--- src/rtl/exception_ctrl.sv ---
// exception_ctrl: exception sequencer feeding the PCSource 4x1 mux.
//   Detects invalid-opcode / overflow / divide-by-zero in IDLE, saves EPC,
//   fetches the 8-bit handler vector byte, sign-extends it and loads PC
//   through mux input 11; rte loads PC from EPC through mux input 01.
// Ports:
//   clk, reset (sync, active-low)
//   pc_in         current PC (PC+4 of the faulting instruction)
//   exc_opcode, exc_overflow, exc_divzero, rte  event inputs, sampled in IDLE only
//   mem_data_i    vector byte from memory; mem_rd_o / mem_addr_o read request
//   epc_o, vector_o  mux data inputs 01 / 11
//   cause_o       00 opcode, 01 overflow, 10 divzero
//   pc_source_o, pc_write_o, override_o  PC control while this block owns it
//   busy_o        main controller stall
module exception_ctrl #(
  parameter int          MEM_LAT  = 2,
  parameter logic [31:0] VEC_BASE = 32'd253
) (
  input  logic        clk,
  input  logic        reset,
  input  logic [31:0] pc_in,
  input  logic        exc_opcode,
  input  logic        exc_overflow,
  input  logic        exc_divzero,
  input  logic        rte,
  input  logic [7:0]  mem_data_i,
  output logic        mem_rd_o,
  output logic [31:0] mem_addr_o,
  output logic [31:0] epc_o,
  output logic [31:0] vector_o,
  output logic [1:0]  cause_o,
  output logic [1:0]  pc_source_o,
  output logic        pc_write_o,
  output logic        override_o,
  output logic        busy_o
);
  localparam int CW = (MEM_LAT > 1) ? $clog2(MEM_LAT) : 1;
  typedef enum logic [2:0] {IDLE, MEM_REQ, MEM_WAIT, LOAD_PC, RET} stateT;
  stateT state, nextState;
  logic [CW-1:0] waitCnt;
  logic anyExc, lastWait;
  logic [1:0] newCause;
  assign anyExc   = exc_opcode | exc_overflow | exc_divzero;
  assign newCause = exc_opcode ? 2'b00 : exc_overflow ? 2'b01 : 2'b10;
  assign lastWait = waitCnt == '0;
  always_ff @(posedge clk)
    state <= !reset ? IDLE : nextState;
  // An exception outranks a simultaneous rte; the rte is simply dropped.
  always_comb begin
    nextState = state;
    case (state)
      IDLE:     nextState = anyExc ? MEM_REQ : rte ? RET : IDLE;
      MEM_REQ:  nextState = MEM_WAIT;
      MEM_WAIT: nextState = lastWait ? LOAD_PC : MEM_WAIT;
      default:  nextState = IDLE;
    endcase
  end
  always_comb begin
    mem_rd_o    = state == MEM_REQ;
    busy_o      = state != IDLE;
    pc_write_o  = (state == LOAD_PC) | (state == RET);
    override_o  = pc_write_o;
    pc_source_o = state == LOAD_PC ? 2'b11 : state == RET ? 2'b01 : 2'b00;
  end
  // The vector address is registered at detection so it is already stable
  // during the MEM_REQ cycle and held through MEM_WAIT.
  always_ff @(posedge clk) begin
    if (!reset) begin
      epc_o      <= '0;
      vector_o   <= '0;
      mem_addr_o <= '0;
      cause_o    <= '0;
      waitCnt    <= '0;
    end else begin
      if (state == IDLE && anyExc) begin
        epc_o      <= pc_in - 32'd4;
        cause_o    <= newCause;
        mem_addr_o <= VEC_BASE + {30'd0, newCause};
      end
      if (state == MEM_REQ)
        waitCnt <= CW'(MEM_LAT - 1);
      else if (state == MEM_WAIT && !lastWait)
        waitCnt <= waitCnt - CW'(1);
      if (state == MEM_WAIT && lastWait)
        vector_o <= {{24{mem_data_i[7]}}, mem_data_i};
    end
  end
endmodule

--- config.mk ---
export PLATFORM = ihp-sg13g2
export DESIGN_NAME = exception_ctrl
export DESIGN_NICKNAME = d
export VERILOG_FILES = /design/src/rtl/exception_ctrl.sv
export SDC_FILE = /design/constraint.sdc
export NUM_CORES = 1
export LEC_CHECK = 0
export BUFFER_PORTS_ARGS = -buffer_cell sg13g2_buf_2
export CAP_MARGIN = 20
export CORE_MARGIN = 17
export CORE_UTILIZATION = 43
export DETAILED_ROUTE_END_ITERATION = 8
export PLACE_DENSITY_LB_ADDON = 0.3
export SLEW_MARGIN = 5
export SYNTH_ARGS = -nofsm -noshare
export SYNTH_HDL_FRONTEND = slang
export SYNTH_SLANG_ARGS = --single-unit
--- constraint.sdc ---
create_clock -name clk -period 1.2 [get_ports clk]
set_input_delay 0.06 -clock clk [delete_from_list [all_inputs] [get_ports clk]]
set_output_delay 0.06 -clock clk [all_outputs]
set_load 0.02 [all_outputs]
==> results.sh, run 1 <==
export IMPL_dp_hpwl_mm=9.61
export IMPL_avgViaCountPerCell=5.00
export IMPL_placed_cells=485
export IMPL_first_pass_iters=4
export IMPL_setup_viol=0
export IMPL_setup_worst_path_end="epc_o[7]"
export IMPL_number_of_max_slew_violations_in_the_final_report=0
export IMPL_cts_root_buffer_cell="buf_4"
export IMPL_reg2reg_depth=6
export IMPL_metal4WireLength_um=99
export IMPL_worst_setup_hold_path_clk_slew_ns=0.05
export IMPL_synth_cells=320
export IMPL_crit_path_dat_ns=1.27
export IMPL_grt_antenna_before_repair=0
export IMPL_top_level_ports=150
export IMPL_cts_max_level=3
export IMPL_place_port_buffers=125
export IMPL_syn_area_um2=4980
export IMPL_power_density_cell_area_nw_per_um2=897
export IMPL_mostFrequentLayoutCell="buf_2"
export IMPL_peak_clock_frequency_supported_by_timing_mhz=868
export IMPL_layout_min_cycle_time_ns=1.15
export IMPL_path_buf_inv=3
export IMPL_totalWireLength_mm=11.4
export IMPL_cts_root_to_sink_buffers=2
export IMPL_fin_crit_sh=0.960
export IMPL_maximum_number_of_pins_on_one_net_before_global_route_repair=9
export IMPL_cp_data_required_time_ns=1.32
export IMPL_avgSynthCellArea_um2=15.5
export IMPL_r2r_start="state[1]"
export IMPL_clock_sinks=49
export IMPL_grt_util_all_layers=0.0748
export IMPL_place_gp_congestion=0.531
export IMPL_hold_path_class="input pin to flip-flop"
export IMPL_antenna_violating_nets_post_route=0
export IMPL_nets=544
export IMPL_path_class="input pin to flip-flop"
export IMPL_timing_critical_path_from="exc_divzero"
export IMPL_status="finished clean"
export IMPL_p_leak_nw=301
export IMPL_cp_cell_sequence="dlygate4sd3_1, buf_2, nor3_1, nand2b_1, buf_1, nand2_1, o21ai_1, and2_1"
export IMPL_tapcell_inserted=0
export IMPL_ratio_of_cells_with_drive_above_1_in_the_final_layout=0.294
export IMPL_finalCoreUtilization=0.611
export IMPL_synth_lib_cells_used_distinct=30
export IMPL_setup_worst_path_end_class="flip-flop"
export IMPL_max_vdd_ir_drop_uv=7030
export IMPL_chipWidth_um=142
export IMPL_areaGrowthSynthToFinish_pct=34.2
export IMPL_worstReg2RegEnd="epc_o[7]"
export IMPL_count_of_standard_cell_rows=27
export IMPL_clock_skew_final_ns=0.00421
export IMPL_metal2_length_mm=5.94
export IMPL_final_cells=503
export IMPL_clock_latency_reported_for_the_late_side_of_the_worst_skew_pair_ns=0.23
export IMPL_route_metal3_wl_mm=5.38
export IMPL_critPathMaxStageDelay_ns=0.36
export IMPL_max_cap_violations=0
export IMPL_drc=0
export IMPL_vias=2514
export IMPL_worstSetupPathDepth=8
export IMPL_layout_cells_most_common_list="buf_2 (128), dfrbpq_1 (49), tiehi (49), o21ai_1 (38), buf_1 (31)"
export IMPL_synth_seq_cells=49
export IMPL_grt_first_pass_wirelength_mm=16.8
export IMPL_maxSlewHeadroom=0.892
export IMPL_synthTopCellsByArea="dfrbpq_1 (48%), buf_1 (9.6%), o21ai_1 (6.9%)"
export IMPL_setup_worst_path_start_class="input pin"
export IMPL_antenna_cells_inserted=0
export IMPL_worst_path_max_delay_cell="dlygate4sd3_1"
export IMPL_grt_ovfl_total=0
export IMPL_synth_top_area_frac=0.482
export IMPL_ys_warnings_count=1
export IMPL_initial_utilization=0.455
export IMPL_path_max_fanout=8
export IMPL_design_core_area_um2=10900
export IMPL_drt_wirelength_per_cell_um=22.7
export IMPL_synth_largest_area_cell="dfrbpq_1"
export IMPL_tritoncts_num_buffers=9
export IMPL_most_used_dff_post_synth="dfrbpq_1"
export IMPL_first_global_vias=2561
export IMPL_hold_viol=0
export IMPL_slack_of_the_worst_reg_to_reg_path_ns=0.11
export IMPL_die_height_um=142
export IMPL_worst_slew_pin_transition_ns=0.270
export IMPL_critPathTopFamily="buffers and inverters"
export IMPL_total_die_area_um2=20000
export IMPL_pins_over_their_fanout_limit=0
export IMPL_cts_tree="done"
export IMPL_synth_sequential_area_ratio=0.482
export IMPL_drt_iter0_markers=150
worst min-delay path by stage:
| stage | start | end | slack [ns] | cells past startpoint |
|---|---|---|---|---|
| 3_5_place_dp | rte | state[2] | 0.24 | 2 |
| 2_1_floorplan | rte | state[2] | 0.15 | 1 |
| 5_1_grt | pc_in[30] | epc_o[30] | 0.0007 | 3 |
| 4_1_cts | exc_divzero | cause_o[1] | 0.003 | 3 |
| 6_report | pc_in[30] | epc_o[30] | 0.02 | 3 |
| 3_3_place_gp | rte | state[2] | 0.23 | 2 |
layer usage:
layer | vias to the layer above | part of all wire | global-route usage
Metal5 | - | 0 | 0
Metal4 | 0 | 0.0087 | 0
Metal3 | 35 | 0.47 | 0.125
Metal2 | 1117 | 0.52 | 0.180
Metal1 | 1362 | - | -
power breakdown:
part | total [mW] | switching (mW) | internal, mW
Combinational | 2.27 | 1.30 | 0.974
Clock | 0.666 | 0.372 | 0.294
Sequential | 3.05 | 0.181 | 2.87
kinds of logic after synthesis:
logic type             count (synthesis)  synth area share
AND/OR/NAND/NOR                       93             0.177
flip-flops                            49             0.482
XOR/XNOR                              22            0.0642
multiplexers                          10            0.0365
buffers and inverters                 76             0.111
AO/OA/AOI/OAI                         68             0.126
other                                  2           0.00292
registers in the layout (all words and copies together) (netlist names):
name / flops
waitCnt: 1
state: 3
vector_o: 8
cause_o: 2
mem_addr_o: 3
epc_o: 32
cell usage after synthesis, types with 2 or more instances:
cell,number
buf_1,66
o21ai_1,38
xor2_1,8
nor2b_1,9
dfrbpq_1,49
nor2_1,19
nand2_1,8
xnor2_1,14
nor4_2,2
buf_2,3
nand2b_1,4
and2_1,15
nand4_1,5
and4_1,2
nor3_1,10
mux2_1,10
nor4_1,7
or3_1,2
a21oi_1,27
inv_1,6
nor3_2,2
nand3_1,6
timing repair:
item,CTS,global route
setup buffers,0,0
gates resized for setup,0,1
endpoints found under the setup margin,0,1
hold endpoints to repair,1,1
hold buffers,1,1
layout make-up:
| type | count | area (um2) |
|---|---|---|
| clock buffer | 9 | 131 |
| clock inverter | 7 | 38.1 |
| fill | 596 | 4250 |
| inverter | 6 | 32.7 |
| multi-input combinational | 193 | 2020 |
| sequential | 49 | 2400 |
| tie | 73 | 530 |
| timing repair buffer | 166 | 1530 |
worst register-to-register path, stage by stage, from the launching register on:
cell and delay, ns:
dfrbpq_1 0.24, nor3_2 0.10, buf_1 0.12, nand2b_1 0.13, buf_1 0.17, o21ai_1 0.12
and2_1 0.10
metrics by stage:
step	TNS (ns)	area, um2	hold WS, ns	setup WS [ns]	power, mW
3_3_place_gp	0	6470	0.230	0.0183	5.31
2_1_floorplan	0	5500	0.154	0.0793	4.37
4_1_cts	0	6660	0.00282	0.0819	6.03
5_1_grt	-0.00208	6680	0.000669	-0.00208	6.32
6_report	0	6680	0.0184	0.0476	5.99
3_5_place_dp	-0.0705	6470	0.239	-0.0453	5.35
No activity file was read; power rests on OpenSTA's default activity.
==> run 2: changes to the inputs <==
Settings changed: ABC_AREA from default to 1.
==> run 2 against run 1 <==
The run now ends with negative setup slack unresolved. Critical endpoint is now epc_o[21]. Highest routed layer unchanged. Largest cell class unchanged. Final cell count increased by 15%. Largest power group unchanged. Sequential cell count unchanged. Sequential power fell by 3%.
==> results.sh, run 2 <==
export IMPL_path_class="input pin to flip-flop"
export IMPL_max_ffs_per_register=32
export IMPL_place_gp_congestion=0.547
export IMPL_max_cap_violations=0
export IMPL_cts_max_level=3
export IMPL_max_vdd_ir_drop_uv=7820
export IMPL_worst_setup_hold_path_clk_slew_ns=0.05
export IMPL_layout_cells_most_common_list="buf_2 (132), buf_1 (66), dfrbpq_1 (49), tiehi (49), a21oi_1 (48)"
export IMPL_drt_wirelength_per_cell_um=21.5
export IMPL_synthMostInstantiatedCell="buf_1"
export IMPL_setup_worst_path_start_class="input pin"
export IMPL_initial_utilization=0.449
export IMPL_pins_over_their_fanout_limit=0
export IMPL_clock_latency_reported_for_the_late_side_of_the_worst_skew_pair_ns=0.23
export IMPL_top_level_ports=150
export IMPL_grt_antenna_before_repair=0
export IMPL_antenna_cells_inserted=0
export IMPL_avgSynthCellArea_um2=14.0
export IMPL_layout_min_cycle_time_ns=1.41
export IMPL_synth_seq_cells=49
export IMPL_avgViaCountPerCell=4.78
export IMPL_cp_data_required_time_ns=1.30
export IMPL_finalCoreUtilization=0.666
export IMPL_grt_util_all_layers=0.0820
export IMPL_setup_ws_ns=-0.209
export IMPL_synth_largest_area_cell="dfrbpq_1"
export IMPL_clock_sinks=49
export IMPL_ratio_of_cells_with_drive_above_1_in_the_final_layout=0.309
export IMPL_top_register="epc_o"
export IMPL_commonest_cells_in_the_netlist="buf_1 (68), a21oi_1 (50), dfrbpq_1 (49)"
export IMPL_clock_skew_final_ns=0.00805
export IMPL_cts_root_buffer_cell="buf_4"
export IMPL_grt_first_pass_wirelength_mm=18.2
export IMPL_count_of_standard_cell_rows=27
export IMPL_slack_of_the_worst_reg_to_reg_path_ns=0.11
export IMPL_worst_slew_pin_transition_ns=0.403
export IMPL_worstReg2RegEnd="epc_o[5]"
export IMPL_tapcell_inserted=0
export IMPL_chipWidth_um=140
export IMPL_metal4WireLength_um=240
export IMPL_route_metal3_wl_mm=5.45
export IMPL_crit_path_dat_ns=1.51
export IMPL_hold_viol=0
export IMPL_violations="negative setup slack"
export IMPL_drc=0
export IMPL_reg2reg_depth=9
export IMPL_maximum_number_of_pins_on_one_net_before_global_route_repair=9
export IMPL_maxSlewHeadroom=0.839
export IMPL_grt_ovfl_total=0
export IMPL_biggestRegsByFlops="epc_o: 32 flops, vector_o: 8 flops"
export IMPL_setup_worst_path_end_class="flip-flop"
export IMPL_mostFrequentLayoutCell="buf_2"
export IMPL_power_density_cell_area_nw_per_um2=810
export IMPL_fill_cell_instance_count_of_the_final_layout=580
export IMPL_vias=2773
export IMPL_status="finished with violations"
export IMPL_most_used_dff_post_synth="dfrbpq_1"
export IMPL_ys_warnings_count=1
export IMPL_place_area_um2=6500
export IMPL_cts_root_to_sink_buffers=2
export IMPL_synth_sequential_area_ratio=0.496
export IMPL_first_pass_iters=4
export IMPL_path_max_fanout=3
export IMPL_top_signal_layer_used="Metal4"
export IMPL_antenna_violating_nets_post_route=0
export IMPL_design_core_area_um2=10800
export IMPL_synth_top_area_frac=0.496
export IMPL_areaGrowthSynthToFinish_pct=48.3
export IMPL_totalWireLength_mm=12.5
export IMPL_die_height_um=140
export IMPL_metal2_length_mm=6.77
export IMPL_dp_hpwl_mm=9.57
export IMPL_fin_crit_sh=1.17
export IMPL_synth_lib_cells_used_distinct=24
export IMPL_syn_area_um2=4840
export IMPL_setup_worst_path_end="epc_o[21]"
export IMPL_nets=621
export IMPL_synthTopCellsByArea="dfrbpq_1 (50%), buf_1 (10%), a21oi_1 (9.4%)"
export IMPL_hold_path_class="input pin to flip-flop"
export IMPL_cts_tree="done"
export IMPL_timing_critical_path_from="pc_in[4]"
export IMPL_r2r_start="state[2]"
export IMPL_total_die_area_um2=19600
export IMPL_setup_viol=16
export IMPL_first_global_vias=2703
export IMPL_drt_iter0_markers=159
export IMPL_number_of_max_slew_violations_in_the_final_report=0
export IMPL_post_route_cell_area_um2=7170
export IMPL_rsz_0062_raised_after_global_routing="true"
export IMPL_peak_clock_frequency_supported_by_timing_mhz=710
export IMPL_synth_cells=345
export IMPL_tritoncts_num_buffers=9
export IMPL_place_port_buffers=125
export IMPL_p_leak_nw=266
==> run 2: changes by cell type in the layout (fill, tap and decap cells not counted), moves of 10 or more <==
cell     change
mux2_1      -10
nand2_1     +12
buf_1       +35
and2_1      -13
inv_1       +27
a21oi_1     +21
==> run 2: layout make-up <==
type	count	area, um2	area share
Clock buffer	9	131	0.0182
Clock inverter	7	38.1	0.00531
Inverter	36	201	0.0281
Multi-Input combinational cell	190	1790	0.250
Sequential cell	49	2400	0.335
Tie cell	73	530	0.0738
Timing Repair Buffer	216	2080	0.290
==> run 2: logic make-up after synthesis <==
logic type	count (synthesis)	share of synthesized area
compound gates	97	0.182
xor+xnor	10	0.0300
buf+inv	104	0.143
flops	49	0.496
other cells	2	0.00300
simple gates	83	0.146
==> run 2: routing by layer <==
metal | GRT usage | up-vias
Metal3 | 0.127 | 47
Metal1 | - | 1499
Metal5 | 0 | -
Metal4 | 0 | 0
Metal2 | 0.211 | 1227
==> run 2: repair_timing <==
| item | CTS | global route |
|---|---|---|
| resized for setup | 16 | 16 |
| setup endpoints to repair | 13 | 29 |
| setup buffers | 21 | 34 |
| hold endpoints to repair | 1 | 3 |
| hold buffers | 1 | 3 |
| pin swaps | 5 | 10 |
==> run 2: worst min path at each step <==
| stage | from | end | slack, ns | cells after the start |
|---|---|---|---|---|
| 6_report | pc_in[27] | epc_o[27] | 0.01 | 3 |
| 5_1_grt | pc_in[27] | epc_o[27] | 0.0008 | 3 |
| 4_1_cts | pc_in[30] | epc_o[30] | 0.001 | 3 |
| 3_5_place_dp | rte | state[2] | 0.22 | 3 |
| 3_3_place_gp | rte | state[2] | 0.22 | 3 |
| 2_1_floorplan | pc_in[2] | epc_o[2] | 0.13 | 1 |
==> run 2: worst max-delay path: stages <==
cell and delay, ns:
buf_2 0.07, inv_2 0.04, nand4_1 0.11, buf_2 0.11, nor3_2 0.09, nand4_1 0.17
nor3_2 0.11, nand4_1 0.17, buf_2 0.13, nor2_2 0.08, nand2_2 0.10, buf_8 0.10
xor2_1 0.10, a21oi_1 0.09
==> run 2: metrics by stage <==
stage | std cells | setup TNS [ns] | worst slack [ns] | hold WS [ns] | power [mW]
2_1_floorplan | 416 | -4.82 | -0.483 | 0.132 | 4.16
3_3_place_gp | 528 | -4.38 | -0.372 | 0.224 | 5.04
3_5_place_dp | 528 | -5.32 | -0.480 | 0.224 | 5.09
4_1_cts | 566 | -1.29 | -0.163 | 0.00111 | 5.79
5_1_grt | 580 | -3.92 | -0.304 | 0.000846 | 6.11
6_report | 580 | -2.28 | -0.209 | 0.0145 | 5.81
==> run 2: power breakdown <==
| group | switching [mW] | total, mW | internal (mW) |
|---|---|---|---|
| registers | 0.156 | 2.97 | 2.82 |
| logic | 1.29 | 2.16 | 0.867 |
| clock network | 0.383 | 0.678 | 0.295 |
| total | 1.83 | 5.81 | 3.98 |
==> run 3: changes to the inputs <==
--- a/config.mk
+++ b/config.mk
@@ -10,5 +10,6 @@
 export CAP_MARGIN = 20
 export CORE_MARGIN = 17
-export CORE_UTILIZATION = 43
+export CORE_UTILIZATION = 35
+export CTS_BUF_LIST = sg13g2_buf_2 sg13g2_buf_4 sg13g2_buf_8
 export DETAILED_ROUTE_END_ITERATION = 8
 export PLACE_DENSITY_LB_ADDON = 0.3
==> constraint.sdc (replaced) <==
create_clock -name clk -period 1.2 [get_ports clk]
set_input_delay 0.18 -clock clk [delete_from_list [all_inputs] [get_ports clk]]
set_output_delay 0.18 -clock clk [all_outputs]
set_load 0.02 [all_outputs]
==> run 3 against run 2 <==
The run still ends with negative setup slack unresolved. Maximum frequency decreased by 4.6%. Setup slack got worse by 0.068 ns. Register-to-register slack about the same. Clock skew decreased by 0.0038 ns. Die area increased by 17%. Sequential share of layout area increased by 1.3 points. Sequential cell count unchanged. Wire length decreased by 4.4%. Clock-buffer cell count unchanged. Final cell count decreased by 3.6%. Sequential power about the same. Largest cell class unchanged. Highest routed layer unchanged.
==> results.sh, run 3 (same netlist as run 2, synthesis figures left out) <==
export IMPL_path_buf_inv=3
export IMPL_grt_util_all_layers=0.0679
export IMPL_clock_latency_reported_for_the_late_side_of_the_worst_skew_pair_ns=0.23
export IMPL_max_vdd_ir_drop_uv=9790
export IMPL_antenna_violating_nets_post_route=0
export IMPL_tritoncts_num_buffers=9
export IMPL_top_register="epc_o"
export IMPL_p_leak_nw=435
export IMPL_cp_data_required_time_ns=1.31
export IMPL_finalCoreUtilization=0.520
export IMPL_dp_hpwl_mm=9.75
export IMPL_critPathTopFamily="simple AND/OR/NAND/NOR gates"
export IMPL_drt_iter0_markers=120
export IMPL_tapcell_inserted=0
export IMPL_vias=2597
export IMPL_design_power_total_mw=5.71
export IMPL_number_of_max_slew_violations_in_the_final_report=0
export IMPL_layout_min_cycle_time_ns=1.48
export IMPL_maxSlewHeadroom=0.889
export IMPL_totalWireLength_mm=11.9
export IMPL_die_height_um=152
export IMPL_avgViaCountPerCell=4.65
export IMPL_top_level_ports=150
export IMPL_ratio_of_cells_with_drive_above_1_in_the_final_layout=0.327
export IMPL_crit_top_cell="nand4_1"
export IMPL_hp_start="rte"
export IMPL_place_port_buffers=125
export IMPL_count_of_standard_cell_rows=30
export IMPL_peak_clock_frequency_supported_by_timing_mhz=677
export IMPL_biggestRegsByFlops="epc_o: 32 flops, vector_o: 8 flops"
export IMPL_hold_viol=0
export IMPL_total_die_area_um2=23000
export IMPL_status="finished with violations"
export IMPL_grt_first_pass_wirelength_mm=17.8
export IMPL_clock_skew_final_ns=0.00421
export IMPL_worst_path_max_delay_cell="nand4_1"
export IMPL_hold_path_class="input pin to flip-flop"
export IMPL_fill_cell_instance_count_of_the_final_layout=783
export IMPL_reg2reg_depth=9
export IMPL_grt_antenna_before_repair=0
export IMPL_design_core_area_um2=13300
export IMPL_worstReg2RegEnd="epc_o[5]"
export IMPL_drc=0
export IMPL_metal4WireLength_um=132
export IMPL_timing_hold_worst_endpoint="state[2]"
export IMPL_drt_wirelength_per_cell_um=21.3
export IMPL_areaGrowthSynthToFinish_pct=42.9
export IMPL_worst_setup_hold_path_clk_slew_ns=0.05
export IMPL_r2r_start="state[0]"
export IMPL_metal2_length_mm=6.21
export IMPL_setup_ws_ns=-0.277
export IMPL_setup_viol=15
export IMPL_layout_cells_most_common_list="buf_2 (138), dfrbpq_1 (49), tiehi (49), buf_1 (49), o21ai_1 (47)"
export IMPL_antenna_cells_inserted=0
export IMPL_chipWidth_um=152
export IMPL_hold_slack_ns=0.103
export IMPL_finalSetupTns_ns=-2.90
export IMPL_slack_of_the_worst_reg_to_reg_path_ns=0.10
export IMPL_fin_crit_sh=1.23
export IMPL_cts_hold_repair_buffers=0
export IMPL_mostFrequentLayoutCell="buf_2"
export IMPL_max_cap_violations=0
export IMPL_violations="negative setup slack"
export IMPL_rsz_0062_raised_after_global_routing="true"
export IMPL_worstHoldPathCells=3
export IMPL_place_area_um2=6500
export IMPL_initial_utilization=0.364
export IMPL_critPathMaxStageDelay_ns=0.19
export IMPL_path_class="input pin to flip-flop"
export IMPL_cp_cell_sequence="buf_16, nor2_2, nand4_1, nor3_2, nand4_1, nor3_2, nand4_1, buf_2, nor2_2, nand2_2, buf_8, xor2_1, a21oi_1"
export IMPL_setup_worst_path_start_class="input pin"
export IMPL_cts_tree="done"
export IMPL_cts_max_level=3
export IMPL_setup_worst_path_end_class="flip-flop"
export IMPL_path_max_fanout=3
export IMPL_first_pass_iters=4
export IMPL_cts_root_to_sink_buffers=2
export IMPL_grt_ovfl_total=0
export IMPL_nets=600
export IMPL_first_global_vias=2664
export IMPL_route_metal3_wl_mm=5.57
export IMPL_place_gp_congestion=0.596
export IMPL_power_density_cell_area_nw_per_um2=826
export IMPL_crit_path_dat_ns=1.59
export IMPL_worst_slew_pin_transition_ns=0.277
export IMPL_cts_root_buffer_cell="buf_4"
export IMPL_maximum_number_of_pins_on_one_net_before_global_route_repair=9
export IMPL_max_ffs_per_register=32
export IMPL_post_route_cell_area_um2=6910
export IMPL_pins_over_their_fanout_limit=0
export IMPL_clock_sinks=49
run 3: worst register-to-register path: stages (launching register included):
cell and delay (ns):
dfrbpq_1 0.20, nor2_1 0.10, nand2_2 0.06, inv_1 0.04
nand2_1 0.06, inv_1 0.12, buf_2 0.14, buf_4 0.12
o21ai_1 0.06, a21oi_1 0.07
run 3: final cells by class:
class	count	area, um2	share of cell area
Inverter	36	209	0.0302
Clock inverter	7	38.1	0.00551
Clock buffer	9	131	0.0189
Timing Repair Buffer	195	1790	0.259
Sequential cell	49	2400	0.347
Multi-Input combinational cell	190	1810	0.262
Tie cell	73	530	0.0766
run 3: timing repair:
action,4_1_cts,5_1_grt
endpoints found under the hold margin,0,0
gates resized for setup,16,20
setup buffers,9,5
pin swaps,5,10
endpoints found under the setup margin,13,21
run 3: how the worst max path moves through the flow:
| stage | from | to | slack (ns) | depth (start not counted) |
|---|---|---|---|---|
| final | pc_in[3] | epc_o[21] | -0.28 | 13 |
| after detailed placement | pc_in[3] | epc_o[26] | -0.56 | 12 |
| after floorplan | pc_in[3] | epc_o[31] | -0.60 | 12 |
| after CTS | pc_in[3] | epc_o[26] | -0.27 | 12 |
| after global routing | pc_in[3] | epc_o[26] | -0.38 | 12 |
| after global placement | pc_in[3] | epc_o[23] | -0.50 | 13 |
run 3: metrics by stage:
stage,setup WS [ns],cells
3_3_place_gp,-0.502,535
4_1_cts,-0.268,560
5_1_grt,-0.385,559
6_report,-0.277,559
2_1_floorplan,-0.603,416
3_5_place_dp,-0.564,535
run 3: where the power goes:
group,internal [mW],switching (mW)
Combinational,0.798,1.27
Sequential,2.82,0.156
Clock,0.294,0.377
Total,3.91,1.80
run 3: routing by layer:
metal,GRT usage,part of all wire,vias to the layer above
Metal1,-,-,1457
Metal2,0.161,0.52,1111
Metal3,0.116,0.47,29
Metal4,0,0.011,0
Metal5,0,0,-
